==> src/rtl/addsub_acc_pipe_if.sv <==
`default_nettype none
// ============================================================================
//  Module   : addsub_acc_pipe_if
//  Purpose  : Handshake and data bundle for addsub_acc_pipe. Carries the
//             operand stream (in_valid/in_ready, op, sat_en, dataa, datab)
//             and the result stream (out_valid/out_ready, result, carry,
//             overflow) plus the accumulator observation port (acc).
//  Modports : master - operand source / result consumer side
//             slave  - arithmetic unit side
//  Revision : 1.0 - initial release
// ============================================================================
interface addsub_acc_pipe_if #(
  parameter int WIDTH = 8
);
  logic             in_valid;
  logic             in_ready;
  logic [1:0]       op;
  logic             sat_en;
  logic [WIDTH-1:0] dataa;
  logic [WIDTH-1:0] datab;
  logic             out_valid;
  logic             out_ready;
  logic [WIDTH-1:0] result;
  logic             carry;
  logic             overflow;
  logic [WIDTH-1:0] acc;

  modport master (
    output in_valid, op, sat_en, dataa, datab, out_ready,
    input  in_ready, out_valid, result, carry, overflow, acc
  );

  modport slave (
    input  in_valid, op, sat_en, dataa, datab, out_ready,
    output in_ready, out_valid, result, carry, overflow, acc
  );
endinterface
`default_nettype wire

==> src/rtl/addsub_acc_pipe.sv <==
`default_nettype none
// ============================================================================
//  Module   : addsub_acc_pipe
//  Purpose  : Registered WIDTH-bit add/subtract unit with accumulator,
//             optional signed saturation, carry/overflow flags and a
//             valid/ready handshake on both operand and result sides.
//  Ports    : clk   - clock, all state changes on rising edge
//             rst_n - synchronous active-low reset
//             bus   - addsub_acc_pipe_if.slave (operand stream, result
//                     stream, accumulator value)
//  Params   : WIDTH   - operand/result/accumulator width (>= 2)
//             ACC_RST - accumulator value after reset
//  Revision : 1.0 - initial release
// ============================================================================
module addsub_acc_pipe #(
  parameter int               WIDTH   = 8,
  parameter logic [WIDTH-1:0] ACC_RST = '0
) (
  input  wire                   clk,
  input  wire                   rst_n,
  addsub_acc_pipe_if.slave      bus
);

  localparam logic [1:0] c_op_add  = 2'b00;
  localparam logic [1:0] c_op_sub  = 2'b01;
  localparam logic [1:0] c_op_acc  = 2'b10;
  localparam logic [1:0] c_op_load = 2'b11;

  localparam int               c_msb     = WIDTH - 1;
  localparam logic [WIDTH-1:0] c_sat_max = {1'b0, {(WIDTH-1){1'b1}}};
  localparam logic [WIDTH-1:0] c_sat_min = {1'b1, {(WIDTH-1){1'b0}}};

  logic             r_out_valid;
  logic [WIDTH-1:0] r_result;
  logic             r_carry;
  logic             r_overflow;
  logic [WIDTH-1:0] r_acc;

  logic             w_in_ready;
  logic             w_accept;
  logic [WIDTH:0]   w_raw;
  logic             w_lhs_sign;
  logic             w_ovf;
  logic             w_carry;
  logic [WIDTH-1:0] w_res;
  logic             w_acc_upd;

  // Single output stage: a new operand fits whenever the stage is empty or
  // is being drained in this same cycle.
  assign w_in_ready = !r_out_valid || bus.out_ready;
  assign w_accept   = bus.in_valid && w_in_ready;

  // Arithmetic at WIDTH+1 bits; bit WIDTH of a subtraction is the borrow.
  always_comb begin
    w_raw      = '0;
    w_lhs_sign = bus.dataa[c_msb];
    w_ovf      = 1'b0;
    w_acc_upd  = 1'b0;
    case (bus.op)
      c_op_add: begin
        w_raw = {1'b0, bus.dataa} + {1'b0, bus.datab};
        w_ovf = (bus.dataa[c_msb] == bus.datab[c_msb]) &&
                (w_raw[c_msb] != bus.dataa[c_msb]);
      end
      c_op_sub: begin
        w_raw = {1'b0, bus.dataa} - {1'b0, bus.datab};
        w_ovf = (bus.dataa[c_msb] != bus.datab[c_msb]) &&
                (w_raw[c_msb] != bus.dataa[c_msb]);
      end
      c_op_acc: begin
        w_raw      = {1'b0, r_acc} + {1'b0, bus.dataa};
        w_lhs_sign = r_acc[c_msb];
        w_ovf      = (r_acc[c_msb] == bus.dataa[c_msb]) &&
                     (w_raw[c_msb] != r_acc[c_msb]);
        w_acc_upd  = 1'b1;
      end
      default: begin  // c_op_load
        w_raw     = {1'b0, bus.dataa};
        w_acc_upd = 1'b1;
      end
    endcase

    w_carry = (bus.op == c_op_load) ? 1'b0 : w_raw[WIDTH];

    // Overflow direction follows the sign of the left operand: for both
    // add and subtract a signed overflow can only push the result away
    // from that sign's range limit.
    w_res = w_raw[WIDTH-1:0];
    if (bus.sat_en && w_ovf) begin
      w_res = w_lhs_sign ? c_sat_min : c_sat_max;
    end
  end

  always_ff @(posedge clk) begin
    if (!rst_n) begin
      r_out_valid <= 1'b0;
      r_result    <= '0;
      r_carry     <= 1'b0;
      r_overflow  <= 1'b0;
      r_acc       <= ACC_RST;
    end else begin
      if (w_accept) begin
        r_out_valid <= 1'b1;
        r_result    <= w_res;
        r_carry     <= w_carry;
        r_overflow  <= w_ovf;
        if (w_acc_upd) begin
          r_acc <= w_res;
        end
      end else if (bus.out_ready) begin
        r_out_valid <= 1'b0;
      end
    end
  end

  assign bus.in_ready  = w_in_ready;
  assign bus.out_valid = r_out_valid;
  assign bus.result    = r_result;
  assign bus.carry     = r_carry;
  assign bus.overflow  = r_overflow;
  assign bus.acc       = r_acc;

endmodule
`default_nettype wire

==> src/flat_wrapper.sv <==
// flat-port wrapper written by rule: the top's interface ports become plain ports
module addsub_acc_pipe_flat 
#(
  parameter int               WIDTH   = 8,
  parameter logic [WIDTH-1:0] ACC_RST = '0
)
  (clk, rst_n, bus_in_valid, bus_op, bus_sat_en, bus_dataa, bus_datab, bus_out_ready, bus_in_ready, bus_out_valid, bus_result, bus_carry, bus_overflow, bus_acc);
  addsub_acc_pipe_if #(.WIDTH(WIDTH)) bus_i ();
  input  wire clk;
  input  wire rst_n;
  input wire logic [$bits(bus_i.in_valid)-1:0] bus_in_valid;
  input wire logic [$bits(bus_i.op)-1:0] bus_op;
  input wire logic [$bits(bus_i.sat_en)-1:0] bus_sat_en;
  input wire logic [$bits(bus_i.dataa)-1:0] bus_dataa;
  input wire logic [$bits(bus_i.datab)-1:0] bus_datab;
  input wire logic [$bits(bus_i.out_ready)-1:0] bus_out_ready;
  output wire logic [$bits(bus_i.in_ready)-1:0] bus_in_ready;
  output wire logic [$bits(bus_i.out_valid)-1:0] bus_out_valid;
  output wire logic [$bits(bus_i.result)-1:0] bus_result;
  output wire logic [$bits(bus_i.carry)-1:0] bus_carry;
  output wire logic [$bits(bus_i.overflow)-1:0] bus_overflow;
  output wire logic [$bits(bus_i.acc)-1:0] bus_acc;
  assign bus_i.in_valid = bus_in_valid;
  assign bus_i.op = bus_op;
  assign bus_i.sat_en = bus_sat_en;
  assign bus_i.dataa = bus_dataa;
  assign bus_i.datab = bus_datab;
  assign bus_i.out_ready = bus_out_ready;
  assign bus_in_ready = bus_i.in_ready;
  assign bus_out_valid = bus_i.out_valid;
  assign bus_result = bus_i.result;
  assign bus_carry = bus_i.carry;
  assign bus_overflow = bus_i.overflow;
  assign bus_acc = bus_i.acc;
  addsub_acc_pipe #(.WIDTH(WIDTH), .ACC_RST(ACC_RST)) u_core (.clk(clk), .rst_n(rst_n), .bus(bus_i));
endmodule
==> config.mk <==
export PLATFORM = asap7
export DESIGN_NAME = addsub_acc_pipe_flat
export DESIGN_NICKNAME = d
export VERILOG_FILES = /design/src/rtl/addsub_acc_pipe_if.sv /design/src/rtl/addsub_acc_pipe.sv /design/src/flat_wrapper.sv
export SDC_FILE = /design/constraint.sdc
export NUM_CORES = 1
export LEC_CHECK = 0
export BUFFER_PORTS_ARGS = -buffer_cell BUFx2_ASAP7_75t_R
export CAP_MARGIN = 20
export CORE_UTILIZATION = 63
export CORNER = BC
export DETAILED_ROUTE_END_ITERATION = 8
export PLACE_DENSITY = 0.88
export SLEW_MARGIN = 20
export SYNTH_ARGS = -nofsm -noshare
export SYNTH_HDL_FRONTEND = slang
export SYNTH_SLANG_ARGS = --single-unit
export TNS_END_PERCENT = 100
==> constraint.sdc <==
# times in ps, capacitances in fF
create_clock -name clk -period 767 [get_ports clk]
set_input_delay 115.05 -clock clk [delete_from_list [all_inputs] [get_ports clk]]
set_output_delay 115.05 -clock clk [all_outputs]
set_load 1 [all_outputs]
Word level (Yosys, flattened, before mapping)
Index checks and enable logic that the tools add are counted.

Bits in registers: 19. Input bits: 23. Output and inout bits: 20. Logic and storage cells: 37.

$add $sub $neg: 3. Equal/unequal tests: 9. Mux-type cells: 8. Bitwise gates (word level): 1. Reduce and logical (&&, ||, !) cells: 11.

Operators with widths (number): $pmux W9 S3 (1); $add A8 B8 Y9 (2); $mux W8 (2); $sub A8 B8 Y9 (1); $logic_and A1 B1 Y1 (5); $eq A2 B2 Y1 const B (2); $mux W1 (4); $ne A1 B1 Y1 (4); $pmux W1 S3 (1); $eq A1 B1 Y1 (2); $eq A2 B1 Y1 const B (1); $logic_not A2 Y1 (1); $reduce_and A2 Y1 (1); $reduce_bool A2 Y1 (1); $reduce_or A2 Y1 (1); $logic_not A1 Y1 (1); $logic_or A1 B1 Y1 (1); $not A1 Y1 (1).

Depth between registers and ports, before layout
Gate-level depths: netlist of run 1.

Depth after elaboration: 6. Gate-level depth with buffers: 14.

Least setup slack after synthesis of run 1
Ideal clock, no wire load.

Path type: input-to-reg. Start: input bus_dataa[0]. End: register u_core.r_acc[6] (netlist: u_core.bus.acc[6]). Arrival: 400.0 ps. Required time: 751.7 ps. Setup slack: 351.7 ps. Stages on the path: 14. Path buffers: 1. Cells stage by stage: INVx1 AND2x2 FAx1 INVx1 FAx1 OR2x2 OA211x2 OA211x2 OR5x1 NAND2x1 OA31x2 BUFx6f AND4x1 AO221x2.

Word-level cells in the longest chain between the ends: 6. Elaborated cells on any way between the ends: 13. Classes of those cells: add/sub (3); eq/ne (3); mux (3); reduce/logical (4).

Ends and longest elaborated chain: start: declaration (RTL line flat_wrapper.sv:14) `input wire logic [$bits(bus_i.dataa)-1:0] bus_dataa;`; $add A8 B8 Y9 (tied with other cells) (RTL line addsub_acc_pipe.sv:71) `w_raw = {1'b0, r_acc} + {1'b0, bus.dataa};`; $ne A1 B1 Y1 (on tied branches) (RTL line addsub_acc_pipe.sv:74, addsub_acc_pipe.sv:63, addsub_acc_pipe.sv:68); $logic_and A1 B1 Y1 (on tied branches) (RTL line addsub_acc_pipe.sv:73, addsub_acc_pipe.sv:62, addsub_acc_pipe.sv:67); $pmux W1 S3 (RTL line addsub_acc_pipe.sv:59) `case (bus.op)`; $logic_and A1 B1 Y1 (RTL line addsub_acc_pipe.sv:89) `if (bus.sat_en && w_ovf) begin`; $mux W8 * (RTL line addsub_acc_pipe.sv:89); end signal: assignment (RTL line addsub_acc_pipe.sv:108) `r_acc <= w_res;`; end: declaration (RTL line addsub_acc_pipe.sv:37) `logic [WIDTH-1:0] r_acc;`.

Mark *: on every way between the ends. The rest lies on a longest branch, timed or not. A chain may end at the register's enable or synchronous reset.

Final worst setup path of run 1
Start: input bus_dataa[1]. End: register u_core.r_acc[6] (netlist: u_core.bus.acc[6]).

The elaborated chain is that of the path after synthesis.

==> results_dict.tcl, run 1 <==
set metrics [dict create \
    synthesis.area_um2 37.54 \
    power_leakage_nw 27.57 \
    die-area_um2 94.46 \
    via_count_of_the_first_global_routing_pass 2761 \
    antenna-diode-count 0 \
    synthesis.area_per_instance_um2 0.1152 \
    ports 43 \
    critical_path.startpoint_type "input port" \
    dieWidth_um 9.719 \
    fp.dieH_um 9.719 \
    finalMaxSlewViolations 0 \
    post_cts_resized 0 \
    total_power_uw 157.4 \
    post_layout_nonfiller_instances 410 \
    std_cell_rows 28 \
    achievable-frequency_mhz 2475 \
    route.antenna.remaining_nets 0 \
    dp.cells 406 \
    area_growth_syn_to_layout_pct 10.17 \
    drt_pass1_iterations 4 \
    holdWs_ps 52.94 \
    slew_headroom 0.7986 \
    drt_iter0_drc 67 \
    clk-insertion-delay-late_ps 35 \
    finish.net_count 382 \
    setup_slack_of_the_most_critical_reg_to_reg_path_ps 497 \
    io_buffer_count 42 \
    setup_violations 0 \
    cp-end-kind "flop" \
    grt_remaining_overflow 0 \
    post_route_cells_drive_above_1_share 0.4802 \
    postSynthRegisterBits 19 \
    clock_tree.buffer_depth 2 \
    drt_wl_total_um 757 \
    final_util 0.7135 \
    finalWeightedCongestion 0.5307 \
    synth.yosys.warnings 1 \
    worst_hold_path.num_cells 2 \
    vias 3059 \
    crit_arrival_ps 431 \
    timing.max_cap.violations 0 \
    grt_pass1_wl_um 1237 \
    final_period_minus_worst_setup_slack_ps 404.0 \
    fin_crit_sh 0.5267 \
    final.setup_skew_ps 2.975 \
    worst-slew-pin-transition_ps 64.46 \
    required_ps 794 \
    crit_type "input port to flop" \
    run_status "completed" \
    rsz0062_at_grt "no" \
    cts.reportedPaths.clkPinSlew_ps 26 \
    synthesis.nets 353 \
    root_buffer "BUFx2_ASAP7_75t_R" \
    initial_utilization 0.6476 \
    htree_num_levels 1 \
    vdd_ir_drop_max_mv 0.8084 \
    globalRouteTotalUtil 0.09670 \
    core_um2 57.97 \
    powerDensity_nw_per_um2 3805 \
    synth.lib_cells_used.distinct 41 \
    wire_length_per_cell_um 1.846 \
    synth_sequential_area_ratio 0.1476 \
    worstRegToRegCells 11 \
    grt_start_max_net_pins 24 \
    timing.critical_path.fanout_max 11 \
    cts_sinks 19 \
    setup_tns_ps 0 \
    place.detailed.hpwl_um 617.7 \
    hold_path.class "flop to flop" \
    cts_tree "built" \
    dr_vias_cell 7.461 \
    finalHoldViolations 0 \
    synthCells 326 \
    postCtsSetupBuffers 0 \
    post-route-drc-count 0 \
    cts_buffers 3 \
    cts.hold.buffers_added 0 \
]
registers in the layout, indices dropped and copies added (netlist names):
signal	cells
u_core.bus.result	8
u_core.bus.overflow	1
u_core.bus.carry	1
u_core.bus.out_valid	1
u_core.bus.acc	8
worst max-delay path, stage by stage:
cell and delay (ps):
BUFx2_ASAP7_75t_R 20, INVx1_ASAP7_75t_R 18, FAx1_ASAP7_75t_R 22, INVx1_ASAP7_75t_R 14, FAx1_ASAP7_75t_R 22, OR2x2_ASAP7_75t_R 23
OA211x2_ASAP7_75t_R 32, OA211x2_ASAP7_75t_R 30, OR5x1_ASAP7_75t_R 38, NAND2x1_ASAP7_75t_R 16, OA31x2_ASAP7_75t_R 35, AND4x1_ASAP7_75t_R 27
AO221x2_ASAP7_75t_R 18
final timing paths:
check,startpoint,endpoint
worst min register to register,u_core.bus.overflow,u_core.bus.overflow
worst max register to register,u_core.bus.acc[0],u_core.bus.acc[6]
worst min-delay path,u_core.bus.overflow,u_core.bus.overflow
worst max-delay path,bus_dataa[1],u_core.bus.acc[6]
cells by family (layout without fill, tap and decap cells):
family	count (synthesis)	in the layout	synth area share
fa+ha+maj	18	18	0.07068
flops	19	19	0.1476
xor+xnor	23	23	0.09825
buf+inv	60	88	0.09010
simple gates	102	102	0.2517
compound gates	104	104	0.3417
cell usage after synthesis:
master                count  area share
NAND2x1_ASAP7_75t_R      19       0.044
AO21x1_ASAP7_75t_R       19       0.044
OR2x2_ASAP7_75t_R         6       0.014
AO32x1_ASAP7_75t_R        5       0.016
OR3x2_ASAP7_75t_R         1      0.0027
AND4x1_ASAP7_75t_R        2      0.0054
OR3x1_ASAP7_75t_R        10       0.023
BUFx6f_ASAP7_75t_R        2      0.0078
AOI221x1_ASAP7_75t_R      1      0.0054
NAND3x1_ASAP7_75t_R       1      0.0043
AOI21x1_ASAP7_75t_R       4       0.012
AO211x2_ASAP7_75t_R       1      0.0062
AO22x1_ASAP7_75t_R        5       0.017
BUFx2_ASAP7_75t_R        11       0.021
OAI21x1_ASAP7_75t_R       6       0.019
FAx1_ASAP7_75t_R          4       0.022
OA22x2_ASAP7_75t_R        1      0.0039
OA211x2_ASAP7_75t_R      11       0.034
OR4x1_ASAP7_75t_R         4       0.011
BUFx3_ASAP7_75t_R         5       0.012
AND2x2_ASAP7_75t_R       27       0.063
OA222x2_ASAP7_75t_R       1      0.0047
AOI22x1_ASAP7_75t_R       3       0.012
NOR3x1_ASAP7_75t_R        4       0.017
AND5x1_ASAP7_75t_R        1      0.0031
XNOR2x2_ASAP7_75t_R      18       0.077
OA221x2_ASAP7_75t_R       1      0.0062
AO221x2_ASAP7_75t_R       1      0.0043
OR5x1_ASAP7_75t_R         1      0.0031
DFFHQNx1_ASAP7_75t_R     19        0.15
MAJx2_ASAP7_75t_R        14       0.049
AO31x2_ASAP7_75t_R        4       0.025
AOI211x1_ASAP7_75t_R      1      0.0047
XOR2x2_ASAP7_75t_R        5       0.021
INVx2_ASAP7_75t_R         1      0.0016
AND3x1_ASAP7_75t_R       19       0.044
NOR2x1_ASAP7_75t_R        7       0.016
INVx1_ASAP7_75t_R        41       0.048
OA21x2_ASAP7_75t_R       29       0.079
OA31x2_ASAP7_75t_R        3       0.017
AO221x1_ASAP7_75t_R       8       0.031
routing by layer:
metal	up-vias	wire, um	track usage
M6	0	0	0
M3	203	373	0.1968
M1	1200	-	-
M2	1629	282	0.2247
M7	-	0	0
M4	27	81	0.01982
M5	0	20	0.02375
final cells by class:
class | instances | area, um2
Multi-Input combinational cell | 247 | 28.62
Fill cell | 342 | 16.61
Clock buffer | 4 | 0.6561
Inverter | 42 | 1.852
Tap cell | 56 | 1.633
Timing Repair Buffer | 42 | 3.062
Sequential cell | 19 | 5.540
where the power goes:
part	switching (mW)	leakage [nW]	total, mW	internal [mW]
sequential	0.00223	3.07	0.0438	0.0416
clock	0.0128	0.587	0.0354	0.0226
combinational	0.0374	23.9	0.0781	0.0408
stage by stage:
step,cell area (um2),setup WS [ps]
2_1_floorplan,37.54,351.7
3_3_place_gp,40.71,325.8
3_5_place_dp,40.71,321.2
4_1_cts,41.36,363.6
5_1_grt,41.36,355.5
6_report,41.36,363.0
placed cells by master, fill, tap and decap left out, types with 2 or more instances in the layout:
master and instances:
DFFHQNx1_ASAP7_75t_R 19, OR4x1_ASAP7_75t_R 4, NOR2x1_ASAP7_75t_R 7, BUFx2_ASAP7_75t_R 45
AOI22x1_ASAP7_75t_R 3, AO31x2_ASAP7_75t_R 4, AO32x1_ASAP7_75t_R 5, MAJx2_ASAP7_75t_R 14
OA31x2_ASAP7_75t_R 3, FAx1_ASAP7_75t_R 4, OA21x2_ASAP7_75t_R 29, AO221x1_ASAP7_75t_R 8
AND4x1_ASAP7_75t_R 2, NOR3x1_ASAP7_75t_R 4, OR2x2_ASAP7_75t_R 6, XOR2x2_ASAP7_75t_R 5
OR3x1_ASAP7_75t_R 10, AO21x1_ASAP7_75t_R 19, INVx1_ASAP7_75t_R 41, AOI21x1_ASAP7_75t_R 4
OA211x2_ASAP7_75t_R 11, AND2x2_ASAP7_75t_R 27, XNOR2x2_ASAP7_75t_R 18, NAND2x1_ASAP7_75t_R 19
AO22x1_ASAP7_75t_R 5, OAI21x1_ASAP7_75t_R 6, AND3x1_ASAP7_75t_R 19
No activity file was read; power rests on OpenSTA's default activity.
==> inputs of run 2 (changes only) <==
--- a/config.mk
+++ b/config.mk
@@ -7,10 +7,10 @@
 export LEC_CHECK = 0
 export BUFFER_PORTS_ARGS = -buffer_cell BUFx2_ASAP7_75t_R
 export CAP_MARGIN = 20
-export CORE_UTILIZATION = 63
+export CORE_UTILIZATION = 53
 export CORNER = BC
 export DETAILED_ROUTE_END_ITERATION = 8
-export PLACE_DENSITY = 0.88
+export PLACE_DENSITY = 0.79
 export SLEW_MARGIN = 20
 export SYNTH_ARGS = -nofsm -noshare
 export SYNTH_HDL_FRONTEND = slang
==> constraint.sdc (replaced) <==
# times in ps, capacitances in fF
create_clock -name clk -period 330 [get_ports clk]
set_input_delay 49.5 -clock clk [delete_from_list [all_inputs] [get_ports clk]]
set_output_delay 49.5 -clock clk [all_outputs]
set_load 1 [all_outputs]
==> results_dict.tcl, run 2 (synthesis results as in run 1) <==
set metrics [dict create \
    run_status "completed" \
    vias 3084 \
    setup_violations 0 \
    holdPathEnd "u_core.bus.out_valid" \
    fp.dieH_um 10.42 \
    grt_pass1_wl_um 1297 \
    worstRegToRegCells 11 \
    core_um2 67.80 \
    cts_buffers 3 \
    cp-end-kind "flop" \
    finish.net_count 394 \
    drt_wl_total_um 798 \
    timing.max_cap.violations 0 \
    timing.critical_path.fanout_max 10 \
    crit_type "input port to flop" \
    critical_path.startpoint_type "input port" \
    total_power_uw 332.9 \
    cts.reportedPaths.clkPinSlew_ps 23 \
    cts_tree "built" \
    area_growth_syn_to_layout_pct 12.89 \
    post-route-drc-count 0 \
    route.antenna.remaining_nets 0 \
    rsz0062_at_grt "no" \
    root_buffer "BUFx2_ASAP7_75t_R" \
    via_count_of_the_first_global_routing_pass 2870 \
    clock_tree.buffer_depth 2 \
    finalHoldViolations 0 \
    critical_path.reg2reg.startpoint "u_core.bus.acc[0]" \
    vdd_ir_drop_max_mv 2.223 \
    crit_arrival_ps 332 \
    drt_iter0_drc 109 \
    setup_slack_of_the_most_critical_reg_to_reg_path_ps 62 \
    worst_hold_path.num_cells 2 \
    final.setup_skew_ps 2.478 \
    most-common-layout-cells "46 x BUFx2_ASAP7_75t_R, 40 x INVx1_ASAP7_75t_R, 29 x OA21x2_ASAP7_75t_R, 26 x AND2x2_ASAP7_75t_R" \
    finalWeightedCongestion 0.5658 \
    required_ps 356 \
    powerDensity_nw_per_um2 7855 \
    postCtsSetupBuffers 0 \
    cts_sinks 19 \
    wire_length_per_cell_um 1.873 \
    grt_remaining_overflow 0 \
    critPathBufInv 4 \
    achievable-frequency_mhz 3265 \
    setup_slack_ps 23.73 \
    most_frequent_standard_cell_in_the_layout_excluding_fill_and_tap_cells "BUFx2_ASAP7_75t_R" \
    initial_utilization 0.5538 \
    ports 43 \
    globalRouteTotalUtil 0.08889 \
    final_period_minus_worst_setup_slack_ps 306.3 \
    holdWs_ps 34.01 \
    biggest_cell_delay_along_the_critical_path_ps 35 \
    final_util 0.6252 \
    dp.cells 422 \
    std_cell_rows 30 \
    dieWidth_um 10.42 \
    fin_crit_sh 0.9281 \
    worst-slew-pin-transition_ps 56.32 \
    final.fill_count 388 \
    detailedPlace.worstSlack_ps -18.76 \
    post_layout_nonfiller_instances 426 \
    hold_path_startpoint "bus_in_valid" \
    slew_headroom 0.8240 \
    place.detailed.hpwl_um 649.8 \
    finalMaxSlewViolations 0 \
    grt_start_max_net_pins 24 \
    io_buffer_count 42 \
    hold_path.class "input port to flop" \
    cts.hold.buffers_added 0 \
    post_cts_resized 0 \
    drt_pass1_iterations 4 \
    die-area_um2 108.5 \
    htree_num_levels 1 \
    antenna-diode-count 0 \
    clk-insertion-delay-late_ps 34 \
    critical_path.slowest_cell "OR5x1_ASAP7_75t_R" \
    timing.critical_path.cells "BUFx2 > INVx8 > AND2x4 > FAx1 > INVx1 > FAx1 > OR2x2 > OA211x2 > OA211x2 > OR5x1 > NAND2x1 > OA31x2 > BUFx6f > AO32x1 > AO21x1" \
    power_leakage_nw 28.30 \
    post_route_cells_drive_above_1_share 0.5000 \
    cp_top_family "compound AO/OA/AOI/OAI gates" \
    capture_point_of_the_worst_reg_to_reg_path "u_core.bus.acc[6]" \
    dr_vias_cell 7.239 \
]
[run 2: changes by cell type in the layout (fill, tap and decap cells not counted)]
cell                previous run  this run
INVx1_ASAP7_75t_R             41        40
BUFx2_ASAP7_75t_R             45        46
BUFx6f_ASAP7_75t_R             0         1
BUFx24_ASAP7_75t_R             1         0
AND2x4_ASAP7_75t_R             0         1
BUFx3_ASAP7_75t_R              0        11
AND2x2_ASAP7_75t_R            27        26
INVx8_ASAP7_75t_R              0         1
[run 2: per-stage QoR]
stage	instance area (um2)	setup TNS (ps)
after floorplan	37.70	-20.54
after global placement	42.09	-210.7
after detailed placement	42.09	-256.9
after CTS	42.38	0
after global routing	42.38	0
final	42.38	0
[run 2: worst max path at each step]
stage / startpoint / endpoint / slack (ps) / cells after the start
6_report: bus_dataa[0] / u_core.bus.result[6] / 24 / 15
4_1_cts: bus_dataa[0] / u_core.bus.result[6] / 24 / 15
5_1_grt: bus_dataa[0] / u_core.bus.result[6] / 15 / 15
2_1_floorplan: bus_dataa[0] / u_core.bus.acc[6] / -12 / 14
3_5_place_dp: bus_dataa[0] / u_core.bus.acc[6] / -19 / 15
3_3_place_gp: bus_dataa[0] / u_core.bus.result[6] / -15 / 15
[run 2: metal layers]
metal / GRT usage / vias to the layer above / wire [um]
M7: 0 / - / 0
M6: 0 / 0 / 0
M5: 0.01922 / 0 / 20
M4: 0.01293 / 23 / 84
M3: 0.1804 / 198 / 384
M2: 0.2159 / 1639 / 307
M1: - / 1224 / -
[run 2: layout make-up]
cell class                      instances  area [um2]  share of cell area
Sequential cell                        19       5.540              0.1307
Tap cell                               60       1.750             0.04128
Inverter                               42       1.954             0.04610
Timing Repair Buffer                   54       4.170             0.09838
Clock buffer                            4      0.2916            0.006880
Multi-Input combinational cell        247       28.68              0.6766
[run 2: power breakdown]
part / leakage (nW) / switching [mW] / internal, mW
Combinational: 25.1 / 0.0888 / 0.0994
Sequential: 3.07 / 0.00519 / 0.0966
Clock: 0.174 / 0.0267 / 0.0162
Total: 28.3 / 0.121 / 0.212
